## config.mk

```make
export PLATFORM = asap7
export DESIGN_NAME = deserializer_feed
export DESIGN_NICKNAME = d
export VERILOG_FILES = /design/src/rtl/deserializer_feed.sv
export SDC_FILE = /design/constraint.sdc
export NUM_CORES = 1
export LEC_CHECK = 0
export BUFFER_PORTS_ARGS = -buffer_cell BUFx4_ASAP7_75t_R
export CORE_UTILIZATION = 53
export CORNER = BC
export DETAILED_ROUTE_END_ITERATION = 10
export PLACE_DENSITY_LB_ADDON = 0.3
export SYNTH_ARGS = -nofsm -noshare
export SYNTH_HDL_FRONTEND = slang
export SYNTH_SLANG_ARGS = --single-unit
```

## constraint.sdc

```tcl
# times in ps, capacitances in fF
create_clock -name clock_100KHZ -period 210 [get_ports clock_100KHZ]
set_input_delay 10.5 -clock clock_100KHZ [delete_from_list [all_inputs] [get_ports clock_100KHZ]]
set_output_delay 10.5 -clock clock_100KHZ [all_outputs]
set_load 0.5 [all_outputs]
```

## src/rtl/deserializer_feed.sv

```systemverilog
// Serial-to-byte assembler feeding a downstream queue: collects 8 bits, waits
// for queue room, then presents the byte with a data_ready/ack_in handshake.
module deserializer_feed #(
  parameter int MSB_FIRST = 1
) (
  input  logic       clock_100KHZ,
  input  logic       reset,
  input  logic       data_in,
  input  logic       write_in,
  input  logic       ack_in,
  input  logic [3:0] queue_len_in,
  output logic [7:0] data_out,
  output logic       data_ready,
  output logic       status_out,
  output logic [3:0] bit_count_out,
  output logic [1:0] o_state
);

  // Handshake: data_ready=1 means data_out is valid and is held stable; the
  // first cycle with ack_in=1 while waiting completes the transfer, and any
  // further ack_in cycles are ignored because the FSM has already left WAIT_ACK.
  typedef enum logic [1:0] {
    RECEIVE   = 2'd0,
    FULL_WAIT = 2'd1,
    SEND      = 2'd2,
    WAIT_ACK  = 2'd3
  } state_t;

  state_t     r_state;
  logic [7:0] r_shift;
  logic [3:0] r_count;
  logic [7:0] r_data;
  logic       r_ready;

  state_t     w_next_state;
  logic [7:0] w_shift_next;
  logic [3:0] w_count_next;
  logic [7:0] w_data_next;
  logic       w_ready_next;
  logic [7:0] w_shifted;
  logic       w_queue_full;

  assign w_queue_full = (queue_len_in >= 4'd8);
  assign w_shifted    = (MSB_FIRST != 0) ? {r_shift[6:0], data_in}
                                         : {data_in, r_shift[7:1]};

  always_comb begin
    w_next_state = r_state;
    w_shift_next = r_shift;
    w_count_next = r_count;
    w_data_next  = r_data;
    w_ready_next = r_ready;
    case (r_state)
      RECEIVE: begin
        if (write_in && (r_count != 4'd8)) begin
          w_shift_next = w_shifted;
          w_count_next = r_count + 4'd1;
          if (r_count == 4'd7) begin
            w_next_state = w_queue_full ? FULL_WAIT : SEND;
          end
        end
      end
      FULL_WAIT: begin
        if (!w_queue_full) begin
          w_next_state = SEND;
        end
      end
      SEND: begin
        // Queue occupancy is no longer consulted here; the queue guards itself.
        w_data_next  = r_shift;
        w_ready_next = 1'b1;
        w_next_state = WAIT_ACK;
      end
      WAIT_ACK: begin
        if (ack_in) begin
          w_ready_next = 1'b0;
          w_count_next = 4'd0;
          w_shift_next = 8'd0;
          w_next_state = RECEIVE;
        end
      end
      default: begin
        w_next_state = RECEIVE;
      end
    endcase
  end

  always_ff @(posedge clock_100KHZ) begin
    if (!reset) begin
      r_state <= RECEIVE;
      r_shift <= 8'd0;
      r_count <= 4'd0;
      r_data  <= 8'd0;
      r_ready <= 1'b0;
    end else begin
      r_state <= w_next_state;
      r_shift <= w_shift_next;
      r_count <= w_count_next;
      r_data  <= w_data_next;
      r_ready <= w_ready_next;
    end
  end

  assign data_out      = r_data;
  assign data_ready    = r_ready;
  assign status_out    = (r_state != RECEIVE);
  assign bit_count_out = r_count;
  assign o_state       = r_state;

endmodule
```

* Word-level counts from Yosys, hierarchy flattened
Cells that the tools add are included.
Cells by class: $add $sub $neg 1, multipliers 0, divide/modulo/power cells 0, $lt $le $gt $ge 1, equal/unequal tests 9, shift-type cells 0, mux-type cells 14, bitwise operators 0, reductions and logical operators 8
Operator list (count):
- two-way mux 8 bit | 2
- case mux 8 bit (2 select lines) | 1
- two-way mux 2 bit | 5
- two-way mux 4 bit | 2
- != test 2 bit (second input constant) | 4
- case mux 2 bit (4 select lines) | 1
- case mux 4 bit (2 select lines) | 1
- nonzero test 2 bit | 3
- adder 4 x 1 -> 4 bit (second input constant) | 1
- == test 2 bit (second input constant) | 2
- == test 4 x 3 -> 1 bit (second input constant) | 1
- greater-or-equal comparator 4 bit (second input constant) | 1
- != test 4 bit (second input constant) | 1
- AND reduction 4 bit | 1
- AND reduction 3 bit | 1
- == test 2 x 1 -> 1 bit (second input constant) | 1
- logical NOT 2 bit | 1
- case mux 1 bit (2 select lines) | 1
- AND reduction 2 bit | 1
- logical AND 1 bit | 1
- two-way mux 1 bit | 1
Word-level totals: flip-flop bits (word level) 23, latch bits 0, RAM bits 0, ROM bits 0, input bits 9, output and inout bits 16, memories kept 0

* Logic depth before layout (Yosys ltp)
Gate-level depths: netlist of run 1.
depth in word-level cells 5, mapped depth 6

* Worst setup path after synthesis of run 1
Ideal clock, no wire load.
path kind register to register, from register r_state[1], in the netlist o_state[1], to register r_count[1], in the netlist bit_count_out[1], library setup time 14.9 ps, arrival time 139.7 ps, required time 195.1 ps, setup slack 55.4 ps, cell stages (with the launch flop) 6, path through DFFHQNx1 BUFx6f AND3x1 OA31x2 AND5x1 OR3x2
Between the ends: longest elaborated chain between the ends 3
RTL lines:
- from (decl) | line 29 | state_t r_state;
- from (signal assigned) | line 96 | r_state <= w_next_state;
- == test 2 bit / logical NOT 2 bit (equally long branches) | line 53 | case (r_state)
- != test 2 bit (no line) / nonzero test 2 bit (equally long branches)
- AND reduction 3 bit (no line)
- to (signal assigned) | line 98 | r_count <= w_count_next;
- to (decl) | line 31 | logic [3:0] r_count;
Parallel ways exist; a longest one is shown, timed or not. A chain may end at the register's enable or synchronous reset.

* Final worst setup path of run 1
from register r_state[0], in the netlist o_state[0], to register r_shift[0]
Between the ends: longest elaborated chain between the ends 3
RTL lines:
- == test 2 bit / logical NOT 2 bit (equally long branches) | line 53
- != test 2 bit (no line) / nonzero test 2 bit (equally long branches)
- AND reduction 3 bit (no line)
- to (signal assigned) | line 97 | r_shift <= w_shift_next;
- to (decl) | line 30 | logic [7:0] r_shift;
Parallel ways exist; a longest one is shown, timed or not.

==> results of run 1 <==
[cell usage after synthesis, types with 2 or more instances]
library cell / count
DFFHQNx1_ASAP7_75t_R: 23
INVx1_ASAP7_75t_R: 18
NAND2x1_ASAP7_75t_R: 12
OA211x2_ASAP7_75t_R: 10
OAI22x1_ASAP7_75t_R: 8
AND4x1_ASAP7_75t_R: 4
BUFx6f_ASAP7_75t_R: 3
NOR2x1_ASAP7_75t_R: 3
OAI21x1_ASAP7_75t_R: 3
AND3x1_ASAP7_75t_R: 2
AND5x1_ASAP7_75t_R: 2
BUFx2_ASAP7_75t_R: 2
INVx2_ASAP7_75t_R: 2
OA21x2_ASAP7_75t_R: 2
OR3x1_ASAP7_75t_R: 2
OR3x2_ASAP7_75t_R: 2
[what timing repair did]
| item | CTS | global route |
|---|---|---|
| setup endpoints to repair | 0 | 0 |
| hold endpoints to repair | 3 | 0 |
| hold buffers | 5 | 0 |
[cell families after synthesis]
family,Yosys count
buffers and inverters,26
AO/OA/AOI/OAI,26
flip-flops,23
AND/OR/NAND/NOR,33
[area by class of cell]
type                       count  area share [%]
clock buffer                   4           3.535
sequential                    23           36.14
multi-input combinational     59           35.51
inverter                      20           4.870
timing repair buffer          27           13.98
tap                           38           5.970
[worst min path at each step]
stage | startpoint | to | slack (ps)
finish | reset | data_ready$_SDFFE_PN0P_ | 3
global route | reset | data_ready$_SDFFE_PN0P_ | 1
CTS | reset | data_ready$_SDFFE_PN0P_ | 0.3
detailed placement | data_in | r_shift[0]$_SDFFE_PN0P_ | 30
global placement | data_in | r_shift[0]$_SDFFE_PN0P_ | 30
floorplan | data_in | r_shift[0]$_SDFFE_PN0P_ | 12
[registers in the layout (all words and copies together) (netlist names)]
name	count
data_out	8
r_shift	8
data_ready	1
o_state	2
bit_count_out	4
[report_power, final]
group          switching [µW]  internal, µW  total, µW
clock                    54.1          83.0        137
combinational            15.6          15.9       31.5
sequential               5.29           170        175
total                    75.0           269        344
[critical path, delay by kind of cell, from the launching register on]
kind / cells / cell delay, ps
flops: 1 / 58
compound gates: 2 / 43
simple gates: 2 / 67
[per-stage QoR]
step | hold slack [ps] | power, µW | cells | setup WS, ps
floorplan | 11.86 | 202.7 | 108 | 55.42
global placement | 30.03 | 211.3 | 162 | 33.55
detailed placement | 30.35 | 211.6 | 162 | 32.76
CTS | 0.3043 | 345.3 | 171 | 26.38
global route | 0.9565 | 351.9 | 171 | 19.88
finish | 2.526 | 343.8 | 171 | 26.12
[per-layer routing]
| metal | global-route usage [%] | vias up |
|---|---|---|
| M1 | - | 416 |
| M2 | 13.65 | 496 |
| M3 | 10.30 | 65 |
| M4 | 2.518 | 13 |
| M5 | 2.575 | 0 |
| M6 | 0 | 0 |
| M7 | 0 | - |
==> impl_metrics.env, run 1 <==
export IMPL_outcome="finished, final reports clean"
export IMPL_placement_io_buffers=21
export IMPL_end_kind="register"
export IMPL_max_cap_violations=0
export IMPL_boundaryPins=25
export IMPL_clock_sinks=23
export IMPL_tightest_slew_ps=75.54
export IMPL_detailroute_via_count=990
export IMPL_irDropWorstVdd_mv=10.72
export IMPL_crit_reg2reg_launch="o_state[0]$_SDFFE_PN0P_"
export IMPL_cp_endpoint="r_shift[0]$_SDFFE_PN0P_"
export IMPL_clock_fmax_ghz=5.438
export IMPL_critPathLaunchType="register"
export IMPL_cp_required_ps=235
export IMPL_power_density_mw_per_mm2=18520
export IMPL_synth_xor_xnor_area_share_pct=0
export IMPL_sequential_element_share_of_the_synthesized_area_pct=45.10
export IMPL_yosys_area_top_type="DFFHQNx1_ASAP7_75t_R"
export IMPL_die_height_um=7.297
export IMPL_final_util_pct=69.07
export IMPL_grt_use_total_pct=5.852
export IMPL_setup_worst_path_start="o_state[0]$_SDFFE_PN0P_"
export IMPL_post_cts_repair_setup_buffers=0
export IMPL_cts_tree="built"
export IMPL_start_util_pct=55.35
export IMPL_place_gp_congestion=0.4843
export IMPL_post_drt_via_cell_ratio=5.789
export IMPL_n_fill_cell=144
export IMPL_area_growth_synth_to_final_pct=24.80
export IMPL_nNetsFinal=143
export IMPL_yosys_register_bits=23
export IMPL_async_reset_ff_share_pct=0
export IMPL_route_m4_wl_um=25
export IMPL_dominant_combinational_cell_family_by_area_after_synthesis="compound AO/OA/AOI/OAI gates"
export IMPL_netlist_instances=108
export IMPL_reg2reg_to="r_shift[0]$_SDFFE_PN0P_"
export IMPL_cts_made_buffers=3
export IMPL_grt_first_pass_wirelength_um=400
export IMPL_clk_latency_ps=36
export IMPL_synth_area_um2=14.87
export IMPL_sum_of_negative_setup_slack_ps=0
export IMPL_synth_cell_types=26
export IMPL_crit_path_cell_trace="AND3x1 > OA31x2 > OR3x1 > OAI22x1"
export IMPL_hpwlAfterDp_um=170.3
export IMPL_final_cell_mix="23 x DFFHQNx1_ASAP7_75t_R, 21 x BUFx4_ASAP7_75t_R, 18 x INVx1_ASAP7_75t_R"
export IMPL_final_seq_area_um2=6.707
export IMPL_floorplan_die_width_um=7.297
export IMPL_ant_nets=0
export IMPL_share_of_final_layout_standard_cells_stronger_than_drive_strength_1_pct=41.35
export IMPL_hold_viol_final=0
export IMPL_min_delay_path_depth=2
export IMPL_worstPathArrival_ps=209
export IMPL_ys_top_cells_by_area="DFFHQNx1_ASAP7_75t_R 45%, OAI22x1_ASAP7_75t_R 7.8%, OA211x2_ASAP7_75t_R 7.8%"
export IMPL_root_buffer="BUFx2_ASAP7_75t_R"
export IMPL_cts_path_max_buffers=2
export IMPL_synth_nets=117
export IMPL_p_leak_uw=0.01221
export IMPL_period_needed_ps=183.9
export IMPL_routed_top_layer="M5"
export IMPL_max_slew_margin_pct=76.39
export IMPL_final_min_period_over_clock_period_pct=87.56
export IMPL_avgSynthCellArea_um2=0.1377
export IMPL_post_synth_and_or_nand_nor_area_fraction_pct=21.57
export IMPL_die_area_um2=53.25
export IMPL_clock_h_tree_levels=1
export IMPL_path_max_fanout=8
export IMPL_most_common_library_cell_in_the_layout_ignoring_fill_and_taps="DFFHQNx1_ASAP7_75t_R"
export IMPL_final_cell_area_um2=18.56
export IMPL_final_setup_viol_count=0
export IMPL_insertedDiodeCount=0
export IMPL_core_rowCount=19
export IMPL_detailroute_wirelength_m3_um=103
export IMPL_detailedRoute_firstIterationViolations=62
export IMPL_avgRoutedWirePerCell_um=1.351
export IMPL_placeableCoreArea_um2=26.87
export IMPL_routed_wire_length_um=231
export IMPL_critical_path_slowest_cell="DFFHQNx1_ASAP7_75t_R"
export IMPL_holdCritPathClass="input pin to register"
export IMPL_clock_skew_final_ps=3.181
export IMPL_synth_ff_type="DFFHQNx1_ASAP7_75t_R"
export IMPL_yosys_warnings=1
export IMPL_dpl_cell_area_um2=17.54
export IMPL_cts_reportedPaths_clkPinSlew_ps=31
export IMPL_multiInputGateArea_um2=6.590
export IMPL_detailedRoute_firstPassIterationCount=2
export IMPL_r2r_worst_path_cells=4
export IMPL_synth_compound_area_share_pct=22.75
export IMPL_cts_repair_resize_count=0
export IMPL_ff2ff_setup_slack_ps=26
export IMPL_gr_total_overflow=0
export IMPL_post_synth_fa_ha_maj_area_fraction_pct=0
export IMPL_vias_in_the_first_global_route=934
export IMPL_timing_setup_critical_path_class="register to register"
export IMPL_grt_start_max_net_pins=20
export IMPL_drcViolationCount=0
export IMPL_timing_critical_path_slowest_cell_delay_ps=58
export IMPL_routedLengthm2_um=89
export IMPL_synth_top_cell_area_share_pct=45.10
export IMPL_final_max_slew_viol_count=0
export IMPL_setup_repair_after_global_routing_missed_its_margin="no"
No activity file was read; power rests on OpenSTA's default activity.
==> run 2: changes to the inputs <==
CORE_UTILIZATION = 57   (was 53)
HOLD_SLACK_MARGIN = 10.0   (was not set)
clock period = 240 ps   (was 210 ps; I/O delays follow)
==> run 2 against run 1 <==
Against the previous run:
- sequential power down 13%
- fmax down 2.7%
- clock power down 12%
- hold slack better by 10 ps
- die area down 5.1%
- combinational power down 11%
- core utilization up 6.2 points
- first-iteration DRC count down 48%
- critical endpoint unchanged
- largest cell class unchanged
==> impl_metrics.env, run 2 (synthesis results as in run 1) <==
export IMPL_critical_path_slowest_cell="DFFHQNx1_ASAP7_75t_R"
export IMPL_post_drt_via_cell_ratio=6.041
export IMPL_m4_usage_pct=2.755
export IMPL_detailedRoute_firstIterationViolations=32
export IMPL_area_growth_synth_to_final_pct=24.80
export IMPL_buffers_plus_inverters_on_the_worst_setup_path=0
export IMPL_cp_num_cells=4
export IMPL_placeableCoreArea_um2=24.67
export IMPL_setup_repair_after_global_routing_missed_its_margin="no"
export IMPL_clk_latency_ps=36
export IMPL_critPathLaunchType="register"
export IMPL_place_gp_congestion=0.4925
export IMPL_start_util_pct=60.29
export IMPL_power_net_switching_uw=66.35
export IMPL_r2r_worst_path_cells=4
export IMPL_floorplan_die_width_um=7.107
export IMPL_crit_path_cell_trace="AND3x1 > OA31x2 > OR3x1 > OAI22x1"
export IMPL_vias_in_the_first_global_route=922
export IMPL_clock_h_tree_levels=1
export IMPL_ant_nets=0
export IMPL_final_min_period_over_clock_period_pct=78.75
export IMPL_period_needed_ps=189.0
export IMPL_grt_start_max_net_pins=20
export IMPL_hold_fix_buffers_at_cts=7
export IMPL_p_clk_share_pct=39.9
export IMPL_post_cts_repair_setup_buffers=0
export IMPL_insertedDiodeCount=0
export IMPL_max_cap_violations=0
export IMPL_boundaryPins=25
export IMPL_detailroute_via_count=1027
export IMPL_final_setup_viol_count=0
export IMPL_clock_sinks=23
export IMPL_cts_path_max_buffers=2
export IMPL_final_cell_mix="23 x DFFHQNx1_ASAP7_75t_R, 21 x BUFx4_ASAP7_75t_R, 18 x INVx1_ASAP7_75t_R"
export IMPL_sw_frac_of_total_pct=21.98
export IMPL_irDropWorstVdd_mv=9.904
export IMPL_max_slew_margin_pct=76.37
export IMPL_holdCritPathClass="input pin to register"
export IMPL_die_height_um=7.107
export IMPL_cp_required_ps=265
export IMPL_hpwlAfterDp_um=166.6
export IMPL_path_max_fanout=8
export IMPL_pwr_share_comb_pct=9.3
export IMPL_worstPathArrival_ps=214
export IMPL_drcViolationCount=0
export IMPL_cts_made_buffers=3
export IMPL_tightest_slew_ps=75.62
export IMPL_gr_total_overflow=0
export IMPL_root_buffer="BUFx2_ASAP7_75t_R"
export IMPL_most_common_library_cell_in_the_layout_ignoring_fill_and_taps="DFFHQNx1_ASAP7_75t_R"
export IMPL_path_delay_family="simple AND/OR/NAND/NOR gates"
export IMPL_detailedRoute_firstPassIterationCount=4
export IMPL_outcome="finished, final reports clean"
export IMPL_placement_io_buffers=21
export IMPL_cts_reportedPaths_clkPinSlew_ps=30
export IMPL_end_kind="register"
export IMPL_min_delay_path_depth=3
export IMPL_globalRoutem2Util_pct=13.73
export IMPL_grt_most_used_layer="M2"
export IMPL_die_area_um2=50.51
export IMPL_sum_of_negative_setup_slack_ps=0
export IMPL_grt_use_total_pct=5.961
export IMPL_grt_first_pass_wirelength_um=391
export IMPL_core_rowCount=18
export IMPL_dpl_cell_area_um2=17.39
export IMPL_final_cell_area_um2=18.56
export IMPL_cts_tree="built"
export IMPL_share_of_final_layout_standard_cells_stronger_than_drive_strength_1_pct=41.79
export IMPL_power_frac_seq_pct=50.8
export IMPL_nNetsFinal=144
export IMPL_clock_skew_final_ps=2.668
export IMPL_timing_critical_path_slowest_cell_delay_ps=61
export IMPL_routed_wire_length_um=226
export IMPL_avgRoutedWirePerCell_um=1.329
export IMPL_power_density_mw_per_mm2=16260
export IMPL_hold_viol_final=0
export IMPL_timing_setup_critical_path_class="register to register"
export IMPL_p_leak_uw=0.01216
export IMPL_cts_repair_resize_count=0
export IMPL_final_max_slew_viol_count=0
export IMPL_internal_power_uw=235.5
export IMPL_clock_fmax_ghz=5.291
export IMPL_grt_m3_usage_pct=10.45
==> run 2: changes by cell type in the layout (fill, tap and decap cells not counted), sizes merged <==
cell and change:
BUF +1
==> run 2: through the flow <==
stage	utilization [%]	worst slack [ps]	hold slack (ps)	std cells	power, µW
after floorplan	-	85.42	13.36	108	177.4
after global placement	70.51	59.82	31.47	159	184.8
after detailed placement	70.51	58.01	32.32	159	185.1
after CTS	75.24	51.38	11.84	170	302.3
after global routing	75.24	46.99	11.82	170	307.8
final	75.24	50.99	13.01	170	301.8
==> run 2: per-layer routing <==
layer | vias to the layer above | routed length (µm) | share of wire (%)
M1 | 418 | - | -
M2 | 539 | 90 | 40
M6 | 0 | 0 | 0
M3 | 55 | 104 | 46
M4 | 15 | 22 | 9.7
M5 | 0 | 8 | 3.5
M7 | - | 0 | 0
==> run 2: worst paths after layout <==
path,startpoint,endpoint,slack (ps)
max reg2reg,o_state[1]$_SDFFE_PN0P_,r_shift[0]$_SDFFE_PN0P_,51
max,o_state[1]$_SDFFE_PN0P_,r_shift[0]$_SDFFE_PN0P_,51
min reg2reg,r_shift[7]$_SDFFE_PN0P_,r_shift[7]$_SDFFE_PN0P_,39
min,reset,o_state[1]$_SDFFE_PN0P_,13
==> run 2: power by group through the flow <==
stage / combinational (µW) / sequential [µW] / clock [µW]
after global placement: 25.9 / 159 / 0
after CTS: 28.1 / 153 / 121
final: 28.0 / 153 / 120
after detailed placement: 26.1 / 159 / 0
after global routing: 29.2 / 154 / 125
after floorplan: 18.9 / 159 / 0
==> run 2: worst register-to-register path: cells and delay by family, from the launching register on <==
kind	cells	stage delay, ps
AOI/OAI and AO/OA	2	46
DFF	1	61
and+or+nand+nor	2	72
==> run 2: area by class of cell <==
| class | count | area, µm² |
|---|---|---|
| flip-flops and latches | 23 | 6.707 |
| repair buffers | 28 | 2.654 |
| fillers | 133 | 6.109 |
| well taps | 36 | 1.050 |
| clock buffers | 4 | 0.6561 |
| inverters | 20 | 0.9040 |
| multi-input cells | 59 | 6.590 |
